<file path="src/rtl/flag_cond_unit_if.sv">
// Execute-stage bundle between the pipeline control and the flag/condition unit.
// The unit is the slave; the pipeline drives E-stage inputs and consumes M outputs.
interface flag_cond_unit_if;
    logic [3:0]  ALUFlags;
    logic [3:0]  CondE;
    logic [1:0]  FlagWriteE;
    logic        ValidE;
    logic        RegWriteE;
    logic        MemWriteE;
    logic        PCSrcE;
    logic        BranchE;
    logic        Stall;
    logic        FlushE;
    logic [3:0]  FlagsQ;
    logic        CondExE;
    logic        BranchTakenE;
    logic        RegWriteM;
    logic        MemWriteM;
    logic        PCSrcM;
    logic [15:0] BranchCount;

    modport master (
        output ALUFlags, CondE, FlagWriteE, ValidE, RegWriteE, MemWriteE,
               PCSrcE, BranchE, Stall, FlushE,
        input  FlagsQ, CondExE, BranchTakenE, RegWriteM, MemWriteM, PCSrcM,
               BranchCount
    );
    modport slave (
        input  ALUFlags, CondE, FlagWriteE, ValidE, RegWriteE, MemWriteE,
               PCSrcE, BranchE, Stall, FlushE,
        output FlagsQ, CondExE, BranchTakenE, RegWriteM, MemWriteM, PCSrcM,
               BranchCount
    );
endinterface

</file>
<file path="src/rtl/flag_cond_unit.sv">
// Architectural flag register, condition check and E->M control gating,
// plus a saturating counter of taken branches.
module flag_cond_unit (
    input logic             clk,
    input logic             reset,
    flag_cond_unit_if.slave bus
);
    logic [3:0]  flags_q;
    logic        cond_ex;
    logic        go;
    logic        reg_write_m;
    logic        mem_write_m;
    logic        pc_src_m;
    logic [15:0] branch_count;

    logic n, z, c, v;
    assign {n, z, c, v} = flags_q;

    // Condition is evaluated against the registered flags only, so a flag
    // write lands for the following instruction with no bypass.
    always_comb begin
        cond_ex = 1'b1;
        case (bus.CondE)
            4'b0000: cond_ex = z;
            4'b0001: cond_ex = ~z;
            4'b0010: cond_ex = c;
            4'b0011: cond_ex = ~c;
            4'b0100: cond_ex = n;
            4'b0101: cond_ex = ~n;
            4'b0110: cond_ex = v;
            4'b0111: cond_ex = ~v;
            4'b1000: cond_ex = c & ~z;
            4'b1001: cond_ex = ~c | z;
            4'b1010: cond_ex = (n == v);
            4'b1011: cond_ex = (n != v);
            4'b1100: cond_ex = ~z & (n == v);
            4'b1101: cond_ex = z | (n != v);
            default: cond_ex = 1'b1;
        endcase
    end

    assign go = bus.ValidE & cond_ex & ~bus.FlushE & ~bus.Stall;

    always_ff @(posedge clk or negedge reset) begin
        if (!reset) begin
            flags_q      <= 4'b0000;
            reg_write_m  <= 1'b0;
            mem_write_m  <= 1'b0;
            pc_src_m     <= 1'b0;
            branch_count <= 16'h0000;
        end else begin
            if (go && bus.FlagWriteE[1]) flags_q[3:2] <= bus.ALUFlags[3:2];
            if (go && bus.FlagWriteE[0]) flags_q[1:0] <= bus.ALUFlags[1:0];
            if (go && bus.BranchE && branch_count != 16'hFFFF)
                branch_count <= branch_count + 16'd1;
            // Flush beats stall so a killed instruction never leaks into M.
            if (bus.FlushE) begin
                reg_write_m <= 1'b0;
                mem_write_m <= 1'b0;
                pc_src_m    <= 1'b0;
            end else if (!bus.Stall) begin
                reg_write_m <= bus.RegWriteE & bus.ValidE & cond_ex;
                mem_write_m <= bus.MemWriteE & bus.ValidE & cond_ex;
                pc_src_m    <= bus.PCSrcE    & bus.ValidE & cond_ex;
            end
        end
    end

    assign bus.FlagsQ       = flags_q;
    assign bus.CondExE      = cond_ex;
    assign bus.BranchTakenE = bus.ValidE & ~bus.FlushE & cond_ex & (bus.BranchE | bus.PCSrcE);
    assign bus.RegWriteM    = reg_write_m;
    assign bus.MemWriteM    = mem_write_m;
    assign bus.PCSrcM       = pc_src_m;
    assign bus.BranchCount  = branch_count;
endmodule

</file>
<file path="src/flat_wrapper.sv">
// flat-port wrapper written by rule: the top's interface ports become plain ports
module flag_cond_unit_flat 
  (clk, reset, bus_ALUFlags, bus_CondE, bus_FlagWriteE, bus_ValidE, bus_RegWriteE, bus_MemWriteE, bus_PCSrcE, bus_BranchE, bus_Stall, bus_FlushE, bus_FlagsQ, bus_CondExE, bus_BranchTakenE, bus_RegWriteM, bus_MemWriteM, bus_PCSrcM, bus_BranchCount);
  flag_cond_unit_if bus_i ();
  input logic clk;
  input logic reset;
  input wire logic [$bits(bus_i.ALUFlags)-1:0] bus_ALUFlags;
  input wire logic [$bits(bus_i.CondE)-1:0] bus_CondE;
  input wire logic [$bits(bus_i.FlagWriteE)-1:0] bus_FlagWriteE;
  input wire logic [$bits(bus_i.ValidE)-1:0] bus_ValidE;
  input wire logic [$bits(bus_i.RegWriteE)-1:0] bus_RegWriteE;
  input wire logic [$bits(bus_i.MemWriteE)-1:0] bus_MemWriteE;
  input wire logic [$bits(bus_i.PCSrcE)-1:0] bus_PCSrcE;
  input wire logic [$bits(bus_i.BranchE)-1:0] bus_BranchE;
  input wire logic [$bits(bus_i.Stall)-1:0] bus_Stall;
  input wire logic [$bits(bus_i.FlushE)-1:0] bus_FlushE;
  output wire logic [$bits(bus_i.FlagsQ)-1:0] bus_FlagsQ;
  output wire logic [$bits(bus_i.CondExE)-1:0] bus_CondExE;
  output wire logic [$bits(bus_i.BranchTakenE)-1:0] bus_BranchTakenE;
  output wire logic [$bits(bus_i.RegWriteM)-1:0] bus_RegWriteM;
  output wire logic [$bits(bus_i.MemWriteM)-1:0] bus_MemWriteM;
  output wire logic [$bits(bus_i.PCSrcM)-1:0] bus_PCSrcM;
  output wire logic [$bits(bus_i.BranchCount)-1:0] bus_BranchCount;
  assign bus_i.ALUFlags = bus_ALUFlags;
  assign bus_i.CondE = bus_CondE;
  assign bus_i.FlagWriteE = bus_FlagWriteE;
  assign bus_i.ValidE = bus_ValidE;
  assign bus_i.RegWriteE = bus_RegWriteE;
  assign bus_i.MemWriteE = bus_MemWriteE;
  assign bus_i.PCSrcE = bus_PCSrcE;
  assign bus_i.BranchE = bus_BranchE;
  assign bus_i.Stall = bus_Stall;
  assign bus_i.FlushE = bus_FlushE;
  assign bus_FlagsQ = bus_i.FlagsQ;
  assign bus_CondExE = bus_i.CondExE;
  assign bus_BranchTakenE = bus_i.BranchTakenE;
  assign bus_RegWriteM = bus_i.RegWriteM;
  assign bus_MemWriteM = bus_i.MemWriteM;
  assign bus_PCSrcM = bus_i.PCSrcM;
  assign bus_BranchCount = bus_i.BranchCount;
  flag_cond_unit u_core (.clk(clk), .reset(reset), .bus(bus_i));
endmodule
</file>
<file path="config.mk">
export PLATFORM = ihp-sg13g2
export DESIGN_NAME = flag_cond_unit_flat
export DESIGN_NICKNAME = d
export VERILOG_FILES = /design/src/rtl/flag_cond_unit_if.sv /design/src/rtl/flag_cond_unit.sv /design/src/flat_wrapper.sv
export SDC_FILE = /design/constraint.sdc
export NUM_CORES = 1
export LEC_CHECK = 0
export BUFFER_PORTS_ARGS = -buffer_cell sg13g2_buf_2
export CORE_MARGIN = 20
export CORE_UTILIZATION = 30
export CTS_BUF_LIST = sg13g2_buf_16
export DETAILED_ROUTE_END_ITERATION = 10
export PLACE_DENSITY = 0.48
export SYNTH_ARGS = -nofsm -noshare
export SYNTH_HDL_FRONTEND = slang
export SYNTH_SLANG_ARGS = --single-unit
export TNS_END_PERCENT = 100
</file>
<file path="constraint.sdc">
create_clock -name clk -period 1.9 [get_ports clk]
set_clock_uncertainty 0.05 [all_clocks]
set_input_delay 0.095 -clock clk [delete_from_list [all_inputs] [get_ports clk]]
set_output_delay 0.095 -clock clk [all_outputs]
set_load 0.02 [all_outputs]
</file>
# After elaboration in Yosys (flattened, before gate mapping)
# Index checks and enable logic that the tools add are counted.
[op_classes]
add_sub_neg = 1
n_mul = 0
n_div = 0
magnitude_cmp = 0
n_eq_ne = 17
shifts = 0
mux = 7
bitwise = 23
n_reduce_logical = 5
[ops]
columns = ["operator", "count"]
rows = [
  ["$eq A4 B4 Y1 const B", 6],
  ["$add A16 B1 Y16 const B", 1],
  ["$eq A4 B3 Y1 const B", 4],
  ["$ne A16 B16 Y1 const B", 1],
  ["$and A1 B1 Y1", 14],
  ["$pmux W1 S14", 1],
  ["$eq A4 B2 Y1 const B", 2],
  ["$mux W1", 6],
  ["$not A1 Y1", 6],
  ["$eq A4 B1 Y1 const B", 1],
  ["$logic_and A1 B1 Y1", 4],
  ["$logic_not A4 Y1", 1],
  ["$or A1 B1 Y1", 3],
  ["$ne A2 B1 Y1 const B", 1],
  ["$eq A1 B1 Y1", 1],
  ["$ne A1 B1 Y1", 1],
]
[word_totals]
register_bits = 23
latchBits = 0
ramBits = 0
romBits = 0
memories = 0

# Logic depth before layout (Yosys ltp)
# Gate-level depths: netlist of run 1.
[logic_depth]
ltp_word = 8
ltp_mapped = 9
ltp_nobuf = 6

# Worst setup path before layout of run 1
# No wires, ideal clock.
[synth_timing]
path_kind = "register -> register"
startpoint = "reg u_core.flags_q[3] (netlist: u_core.bus.FlagsQ[3])"
endpoint = "reg u_core.flags_q[0] (netlist: u_core.bus.FlagsQ[0])"
setup_time_ps = 123
arrival_ps = 1215
slack_ps = 512
path_stages_with_launch = 7
n_path_buf = 0
synth_period_minus_slack_ps = 1388
cell_sequence = "dfrbpq_1 -> xor2_1 -> xnor2_1 -> a221oi_1 -> nand2_1 -> o21ai_1 -> mux2_1"
[synth_via]
elab_chain_cells = 7
word_cells_on_any_way = 10
classes_between = "eq/ne (2); mux (1); bitwise (6); reduce/logical (1)"
[synth_lines]
columns = ["item", "line", "source"]
rows = [
  ["start: declaration", "flag_cond_unit.sv:8", "logic [3:0] flags_q;"],
  ["start signal: assignment", "flag_cond_unit.sv:52", "if (go && bus.FlagWriteE[1]) flags_q[3:2] <= bus.ALUFlags[3:2];"],
  ["$ne A1 B1 Y1 or $eq A1 B1 Y1 (tied branches)", "--", ""],
  ["$or A1 B1 Y1 or $and A1 B1 Y1 (tied branches)", "flag_cond_unit.sv:37, flag_cond_unit.sv:36", ""],
  ["$pmux W1 S14 *", "flag_cond_unit.sv:23", "case (bus.CondE)"],
  ["$and A1 B1 Y1 * (3 in series)", "flag_cond_unit.sv:42", "assign go = bus.ValidE & cond_ex & ~bus.FlushE & ~bus.Stall;"],
  ["$logic_and A1 B1 Y1 *", "flag_cond_unit.sv:53", "if (go && bus.FlagWriteE[0]) flags_q[1:0] <= bus.ALUFlags[1:0];"],
]
# Mark *: on every way between the ends. The rest lies on a longest branch, timed or not.
# A chain may end at the register's enable or synchronous reset.

# Final worst setup path of run 1
[layout_timing]
startpoint = "reg u_core.flags_q[3] (netlist: u_core.bus.FlagsQ[3])"
endpoint = "out bus_BranchTakenE"
[layout_via]
elab_chain_cells = 5
word_cells_on_any_way = 8
classes_between = "eq/ne (2); mux (1); bitwise (5)"
[layout_lines]
columns = ["item", "line", "source"]
rows = [
  ["$ne A1 B1 Y1 or $eq A1 B1 Y1 (tied branches)", "--", ""],
  ["$or A1 B1 Y1 or $and A1 B1 Y1 (tied branches)", "flag_cond_unit.sv:37, flag_cond_unit.sv:36", ""],
  ["$pmux W1 S14 *", "flag_cond_unit.sv:23", ""],
  ["$and A1 B1 Y1 * (2 in series)", "flag_cond_unit.sv:71", "assign bus.BranchTakenE = bus.ValidE & ~bus.FlushE & cond_ex & (bus.BranchE | bus.PCSrcE);"],
  ["end: declaration", "flat_wrapper.sv:19", "output wire logic [$bits(bus_i.BranchTakenE)-1:0] bus_BranchTakenE;"],
]
# Marks and branches as above.

==> metrics, run 1 <==
Flop pwr share 48.2%; die height about 130 um; largest net degree at the start of global routing 9; fin area ~3100 um2; RSZ-0062 raised after global routing false; mapped cell area between 2000 and 2500 um2; clock root cell buf_16; core area a little under 8000 um2; FF+latch count, synth 23; GRT Total Usage approximately 4.5%; die extent in x around 130 um; DR pass1 iterations 4; DPL Wire Length roughly 4500 um; first-pass GRT wire length around 8600 um; hold slack around 84 ps; CP top delay family compound AO/OA/AOI/OAI gates; dpl cells between 150 and 200; Comb power frac around a fifth; CTS Buffer Depth 2; # rows 23; most common cell after layout, fill and taps aside buf_2; VDD IR max between 5 and 6 mV; vias in the first global route roughly 1200; syn_area_per_cell around 17 um2; sequential share of the synthesized area 45.1%; actual slew at the worst max-slew pin 397 ps; H-tree level count 2; Slew Viols, Final 0; remaining antenna violation count 0; ant diodes 0; ports placed on the boundary 44; total setup buffers inserted after CTS 0; max-fanout violation count 0; total number of yosys warnings 1; routed vias roughly 1200; status complete, no violations; commonest cells after routing, fill and taps aside buf_2, o21ai_1, dfrbpq_1, xnor2_1, nand2_1; Worst path slowest cell dfrbpq_1; Synth Instances 150; Die ar. 17200 um2; Tap Count 0; minimum clock period ~1700 ps; Gates resized, CTS repair 0; layout net count roughly 220; hold-fix buffers at CTS 0; total of max-cap violations 0; Highest Clock Rate 601 MHz; WP buf/inv 2; initial core utilization between 30% and 40%; Pleak approximately 320 nW; worst setup path class flop to output pin; Switching Share 23.6%; Detailed Route WL between 5000 and 6000 um; Vias/cell between 6 and 7; Worst setup EP type output pin; Rel. slew slack a little over four fifths; crit-path max FO 8; number of CTS-inserted buffers 5; TritonCTS clock tree done; CP cell instances xor2_1 > a21oi_1 > o21ai_1 > and2_1 > buf_2 > o21ai_1 > nor3_1 > buf_2; Syn Nets ~170; number of clock sinks 23; DR WL/cell ~27 um; crit path DAT about 1500 ps; Clock Latency Late Sink 130 ps; share of cells above drive strength 1 roughly 25%; GPL Wtd Cong approximately 0.51; clock power share a little under a third; CTS clk-pin slew, worst paths approximately 20 ps; fin cells 201; port bufs 43; CP Launch Type flop; Sw Pwr about 400 uW; post-synth cell types 27; worst hold path class input pin to asynchronous set/reset pin; crit share post-route between 80% and 90%; initial antenna violation count 0; GRT overflow 0; DP Area between 2000 and 3000 um2; pwr dens 548 nW/um2; Fin. Hold Viols 0; Critical Path RT 1750 ps; Pint 1.30 mW; Area Overhead vs Synth 24.8%; Max stage delay on crit path 230 ps; DRC 0; total power 1.71 mW; setup TNS 0 ps; setup violators final 0; DRT iter0 DRCs 48
-- synth_stat cells --
library cell  instances  area, um2
dfrbpq_1             23       1130
o21ai_1              23        209
xnor2_1              15        218
nand2_1              13       94.3
and2_1                9       81.6
nor3_1                8       72.6
and3_1                7       88.9
mux2_1                7        127
inv_1                 6       32.7
nor2_1                6       43.5
a21oi_1               5       45.4
nand3_1               4       36.3
and4_1                3       43.5
nand2b_1              3       27.2
xor2_1                3       43.5
a221oi_1              2       29.0
buf_2                 2       18.1
nand4_1               2       21.8
a21o_1                1       12.7
a21oi_2               1       14.5
buf_1                 1       7.26
buf_8                 1       23.6
mux4_1                1       38.1
nor2b_1               1       9.07
nor4_1                1       10.9
or2_2                 1       10.9
or3_1                 1       12.7
-- through the flow --
step | setup slack (ps) | utilization, %
after floorplan | 512 | -
after global placement | 399 | 36.6
after detailed placement | 359 | 36.6
after CTS | 201 | 39.5
after global routing | 75.0 | 39.5
final | 236 | 39.5
-- cell type report --
cell class	count	area, um2
fill	504	4770
multi-input combinational	117	1290
sequential	23	1130
timing repair buffer	49	435
clock buffer	5	227
inverter	6	32.7
clock inverter	1	5.44
-- cells by family after synthesis --
logic type | share of synthesized area (%)
AOI/OAI and AO/OA | 12.4
xor gates and xnor gates | 10.5
buffers and inverters | 3.27
DFF | 45.1
muxes | 6.61
and+or+nand+nor | 22.1
-- power groups by stage --
stage / logic (mW) / clock network [mW] / registers [mW]
3_3_place_gp: 0.346 / 0 / 0.823
5_1_grt: 0.378 / 0.564 / 0.837
2_1_floorplan: 0.189 / 0 / 0.853
6_report: 0.347 / 0.536 / 0.823
4_1_cts: 0.352 / 0.547 / 0.825
3_5_place_dp: 0.351 / 0 / 0.829
-- routing by layer --
metal	vias to the layer above	global-route usage [%]	wire (um)
Metal1	650	-	-
Metal2	536	12.6	3140
Metal3	25	6.40	2180
Metal4	0	0	102
Metal5	-	0	0
-- final timing paths --
path	from	slack, ps	to	cells after the start
min in group clk	bus_RegWriteE	90	u_core.bus.RegWriteM$_DFFE_PN0P_	3
worst max-delay path	u_core.bus.FlagsQ[3]$_DFFE_PN0P_	240	bus_BranchTakenE	8
max in group asynchronous	reset	1190	u_core.bus.BranchCount[15]$_DFFE_PN0P_	3
worst min register to register	u_core.bus.RegWriteM$_DFFE_PN0P_	230	u_core.bus.RegWriteM$_DFFE_PN0P_	2
worst max register to register	u_core.bus.FlagsQ[3]$_DFFE_PN0P_	360	u_core.bus.BranchCount[1]$_DFFE_PN0P_	6
worst min-delay path	reset	80	u_core.bus.BranchCount[3]$_DFFE_PN0P_	1
-- sequential cells by signal, summed over array words and instances, names as in the netlist --
register	count
u_core.bus.MemWriteM	1
u_core.bus.FlagsQ	4
u_core.bus.BranchCount	16
u_core.bus.RegWriteM	1
u_core.bus.PCSrcM	1
Power figures use the tool's default switching activity.
==> inputs of run 2 (changes only) <==
==> constraint.sdc (replaced) <==
create_clock -name clk -period 2.1 [get_ports clk]
set_clock_uncertainty 0.05 [all_clocks]
set_input_delay 0.105 -clock clk [delete_from_list [all_inputs] [get_ports clk]]
set_output_delay 0.105 -clock clk [all_outputs]
set_load 0.02 [all_outputs]
==> metrics, run 2 (synthesis results as in run 1) <==
Highest Clock Rate between 500 and 600 MHz; pwr dens 497 nW/um2 (-9.3%); max FFs per register 16 (unchanged); Gates resized, CTS repair 0 (unchanged); Vias/cell 6.14 (+1.9%); Clock Latency Late Sink 140 ps (about the same); remaining antenna violation count 0 (unchanged); commonest cells after routing, fill and taps aside buf_2, o21ai_1, dfrbpq_1, xnor2_1, nand2_1; minimum clock period about 1800 ps; CP Launch Type flop; initial core utilization 31.7% (unchanged); dpl ws 515 ps (+156 ps); DR WL/cell 27.3 um (+1.4%); layout net count 220 (-0.45%); GRT Total Usage 4.54% (unchanged); Slew Viols, Final 0 (unchanged); total of max-cap violations 0 (unchanged); most common cell after layout, fill and taps aside buf_2; crit share post-route around 84%; wl on Metal2 3050 um (-2.8%); die height 131 um (unchanged); Worst setup EP type output pin; initial antenna violation count 0 (unchanged); Pleak 316 nW (about the same); GPL Wtd Cong 0.523 (+1.7%); core area 7890 um2 (unchanged); max-fanout violation count 0 (unchanged); hold slack 93.4 ps (+8.89 ps); ant diodes 0 (unchanged); DR WL Metal4 142 um (+39%); RSZ-0062 raised after global routing false; setup violators final 0 (unchanged); crit-path max FO 8 (unchanged); first-pass GRT wire length 8540 um (-0.34%); Tap Count 0 (unchanged); Critical Path RT 1950 ps (+200 ps); DRC 0 (unchanged); routed vias 1228 (+1.4%); setup ws final 342 ps (+106 ps); share of cells above drive strength 1 25.0% (-0.37 points); hold-fix buffers at CTS 0 (unchanged); worst hold path class input pin to asynchronous set/reset pin; DPL Wire Length 4460 um (-0.86%); DRT iter0 DRCs 92 (+92%); Rel. slew slack 84.1% (about the same); number of clock sinks 23 (unchanged); clock root cell buf_16; CTS clk-pin slew, worst paths 20 ps (about the same); crit path DAT 1600 ps (+80 ps); # rows 23 (unchanged); detailed-routed wire length on Metal3 2270 um (+4.4%); setup TNS 0 ps (unchanged); CTS Buffer Depth 2 (unchanged); vias in the first global route 1261 (+1.3%); actual slew at the worst max-slew pin 398 ps (+1.42 ps); number of CTS-inserted buffers 5 (unchanged); DR pass1 iterations 4 (unchanged); Detailed Route WL 5470 um (+0.87%); worst setup path class flop to output pin; Fin. Hold Viols 0 (unchanged); VDD IR max 2.51 mV (-58%); total setup buffers inserted after CTS 0 (unchanged); Area Overhead vs Synth 24.4%; die extent in x 131 um (unchanged); TritonCTS clock tree done; ports placed on the boundary 44 (unchanged); port bufs 43 (unchanged); Die ar. 17200 um2 (unchanged); largest net degree at the start of global routing 9 (unchanged); status complete, no violations; H-tree level count 2 (unchanged); GRT overflow 0 (unchanged)
[run 2: cell count changes in the layout (fill, tap and decap cells not counted), sizes merged]
cell and delta:
buf -1
[run 2: metrics by stage]
stage	power (mW)	cell area, um2	util, %	instances
detailed placement	1.07	2880	36.5	194
global placement	1.06	2880	36.5	194
global route	1.61	3110	39.4	200
floorplan	0.943	2500	-	150
CTS	1.56	3110	39.4	200
finish	1.54	3110	39.4	200
[run 2: area by class of cell]
class,count,area [um2]
repair buffers,48,426
multi-input cells,117,1290
clock buffers,5,227
inverters,6,32.7
flip-flops and latches,23,1130
fillers,505,4780
clock inverters,1,5.44
[run 2: critical path, cell delays in order (launching register included)]
cell and delay, ps:
dfrbpq_1 220, xor2_1 180, a21oi_1 100, o21ai_1 120
and2_1 210, buf_1 210, o21ai_1 180, nor3_1 120
buf_2 130
[run 2: path summary, 6_finish.rpt]
path | startpoint | to | slack [ps] | cells past startpoint
max in group asynchronous | reset | u_core.bus.MemWriteM$_DFFE_PN0P_ | 1380 | 3
max reg2reg | u_core.bus.FlagsQ[3]$_DFFE_PN0P_ | u_core.bus.RegWriteM$_DFFE_PN0P_ | 550 | 7
min reg2reg | u_core.bus.MemWriteM$_DFFE_PN0P_ | u_core.bus.MemWriteM$_DFFE_PN0P_ | 230 | 2
min | reset | u_core.bus.BranchCount[3]$_DFFE_PN0P_ | 90 | 1
max | u_core.bus.FlagsQ[3]$_DFFE_PN0P_ | bus_BranchTakenE | 340 | 8
min in group clk | bus_MemWriteE | u_core.bus.MemWriteM$_DFFE_PN0P_ | 100 | 3
[run 2: per-layer routing]
layer | share of wire [%] | up-vias | global-route usage, %
Metal2 | 56 | 550 | 12.4
Metal5 | 0 | - | 0
Metal1 | - | 647 | -
Metal3 | 42 | 31 | 6.52
Metal4 | 2.6 | 0 | 0
[run 2: power breakdown]
| part | switching [mW] | total, mW | internal (mW) |
|---|---|---|---|
| sequential | 0.0581 | 0.743 | 0.685 |
| combinational | 0.170 | 0.316 | 0.146 |
| clock | 0.136 | 0.484 | 0.348 |
| total | 0.364 | 1.54 | 1.18 |
==> inputs of run 3 (changes only) <==
==> constraint.sdc (replaced) <==
create_clock -name clk -period 1.8 [get_ports clk]
set_clock_uncertainty 0.05 [all_clocks]
set_input_delay 0.09 -clock clk [delete_from_list [all_inputs] [get_ports clk]]
set_output_delay 0.09 -clock clk [all_outputs]
set_load 0.02 [all_outputs]
==> metrics, run 3 (synthesis results as in run 1) <==
core area 7890 um2 (unchanged); actual slew at the worst max-slew pin 332 ps (-66.5 ps); CP cell instances xor2_1 > xnor2_1 > a221oi_1 > a21oi_2 > buf_1 > or2_2 > buf_2; Rel. slew slack 86.8% (+2.7 points); setup TNS 0 ps (unchanged); initial core utilization 31.7% (unchanged); setup violators final 0 (unchanged); Pleak 315 nW (-0.34%); CP Launch Type flop; max FFs per register 16 (unchanged); layout net count 221 (+0.45%); H-tree level count 2 (unchanged); total power 1.79 mW (+16%); vias in the first global route 1256 (-0.40%); remaining antenna violation count 0 (unchanged); number of clock sinks 23 (unchanged); CTS Buffer Depth 2 (unchanged); GRT Total Usage 4.36% (-0.18 points); max-fanout violation count 0 (unchanged); crit share post-route between 80% and 90%; GRT overflow 0 (unchanged); Critical Path RT 1660 ps (-290 ps); commonest cells after routing, fill and taps aside buf_2, o21ai_1, dfrbpq_1, xnor2_1, nand2_1; Die ar. 17200 um2 (unchanged); ports placed on the boundary 44 (unchanged); most common cell after layout, fill and taps aside buf_2; total setup buffers inserted after CTS 0 (unchanged); worst hold path cell count 3; total of max-cap violations 0 (unchanged); worst r2r src u_core.bus.FlagsQ[3]$_DFFE_PN0P_; Gates resized, CTS repair 0 (unchanged); Detailed Route WL 5340 um (-2.3%); die height 131 um (unchanged); crit path DAT 1420 ps (-180 ps); Worst setup EP type output pin; Max stage delay on crit path 240 ps (+20 ps); port bufs 43 (unchanged); worst setup path class flop to output pin; # rows 23 (unchanged); Worst path slowest cell a221oi_1; worst hold path class input pin to flop; share of cells above drive strength 1 24.9% (-0.12 points); Reg2Reg Depth 6 (-1); GPL Wtd Cong 0.514 (-1.8%); Area Overhead vs Synth 24.7%; TritonCTS clock tree done; RSZ-0062 raised after global routing false; crit-path max FO 8 (unchanged); Hold Path Origin bus_RegWriteE; die extent in x 131 um (unchanged); DR WL/cell 26.6 um (-2.8%); flop2flop setup slack 300 ps (-250 ps); Vias/cell 5.98 (-2.7%); DRC 0 (unchanged); Tap Count 0 (unchanged); status complete, no violations; clock root cell buf_16; FILL cells 499 (-1.2%); DPL Wire Length 4420 um (-0.98%); ant diodes 0 (unchanged); Highest Clock Rate 639 MHz; Fin. Hold Viols 0 (unchanged); largest net degree at the start of global routing 9 (unchanged); Slew Viols, Final 0 (unchanged); WHS Endpoint u_core.bus.RegWriteM$_DFFE_PN0P_; initial antenna violation count 0 (unchanged); minimum clock period 1560 ps; DR pass1 iterations 4 (unchanged); first-pass GRT wire length 8200 um (-4.0%); pwr dens 576 nW/um2 (+16%); number of CTS-inserted buffers 5 (unchanged); hold slack 77.9 ps (-15.5 ps); Clock Latency Late Sink 140 ps (about the same); reg2reg end u_core.bus.FlagsQ[3]$_DFFE_PN0P_; routed vias 1201 (-2.2%); DRT iter0 DRCs 28 (-70%); CTS clk-pin slew, worst paths 20 ps (about the same); hold-fix buffers at CTS 0 (unchanged); VDD IR max 4.88 mV (+94%)
## run 3: power breakdown
| part | total (mW) | internal, mW | switching (mW) |
|---|---|---|---|
| Clock | 0.563 | 0.406 | 0.157 |
| Combinational | 0.365 | 0.171 | 0.194 |
| Sequential | 0.866 | 0.799 | 0.0672 |
| Total | 1.79 | 1.38 | 0.418 |
## run 3: layer usage
metal   wire, um  vias up  track usage [%]
Metal1         -      652                -
Metal2      3060      535             11.8
Metal3      2210       14             6.36
Metal4        67        0                0
Metal5         0        -                0
## run 3: how the worst max path moves through the flow
stage / start / end / cells after the start
after detailed placement: u_core.bus.FlagsQ[3]$_DFFE_PN0P_ / u_core.bus.FlagsQ[3]$_DFFE_PN0P_ / 6
final: u_core.bus.FlagsQ[3]$_DFFE_PN0P_ / bus_CondExE / 7
after global routing: u_core.bus.FlagsQ[3]$_DFFE_PN0P_ / bus_BranchTakenE / 7
after CTS: u_core.bus.FlagsQ[3]$_DFFE_PN0P_ / bus_CondExE / 7
after global placement: u_core.bus.FlagsQ[3]$_DFFE_PN0P_ / u_core.bus.FlagsQ[3]$_DFFE_PN0P_ / 6
after floorplan: u_core.bus.FlagsQ[3]$_DFFE_PN0P_ / u_core.bus.FlagsQ[0]$_DFFE_PN0P_ / 6
## run 3: final cells by class
class | count | area (um2) | area share (%)
clock buffer | 5 | 227 | 7.28
clock inverter | 1 | 5.44 | 0.175
inverter | 6 | 32.7 | 1.05
multi-input combinational | 117 | 1290 | 41.4
sequential | 23 | 1130 | 36.2
timing repair buffer | 49 | 434 | 13.9
## run 3: per-stage QoR
stage	area [um2]	instances	worst slack [ps]	utilization, %
floorplan	2500	150	412	-
global placement	2880	195	320	36.6
detailed placement	2880	195	282	36.6
CTS	3120	201	213	39.5
global route	3120	201	136	39.5
finish	3120	201	235	39.5
## run 3: worst max-delay path, delay by kind of cell, from the launching register on
family                 cells  cell delay [ps]
flip-flops                 1              230
XOR/XNOR                   2              260
AO/OA/AOI/OAI              2              370
AND/OR/NAND/NOR            1              160
buffers and inverters      2              270
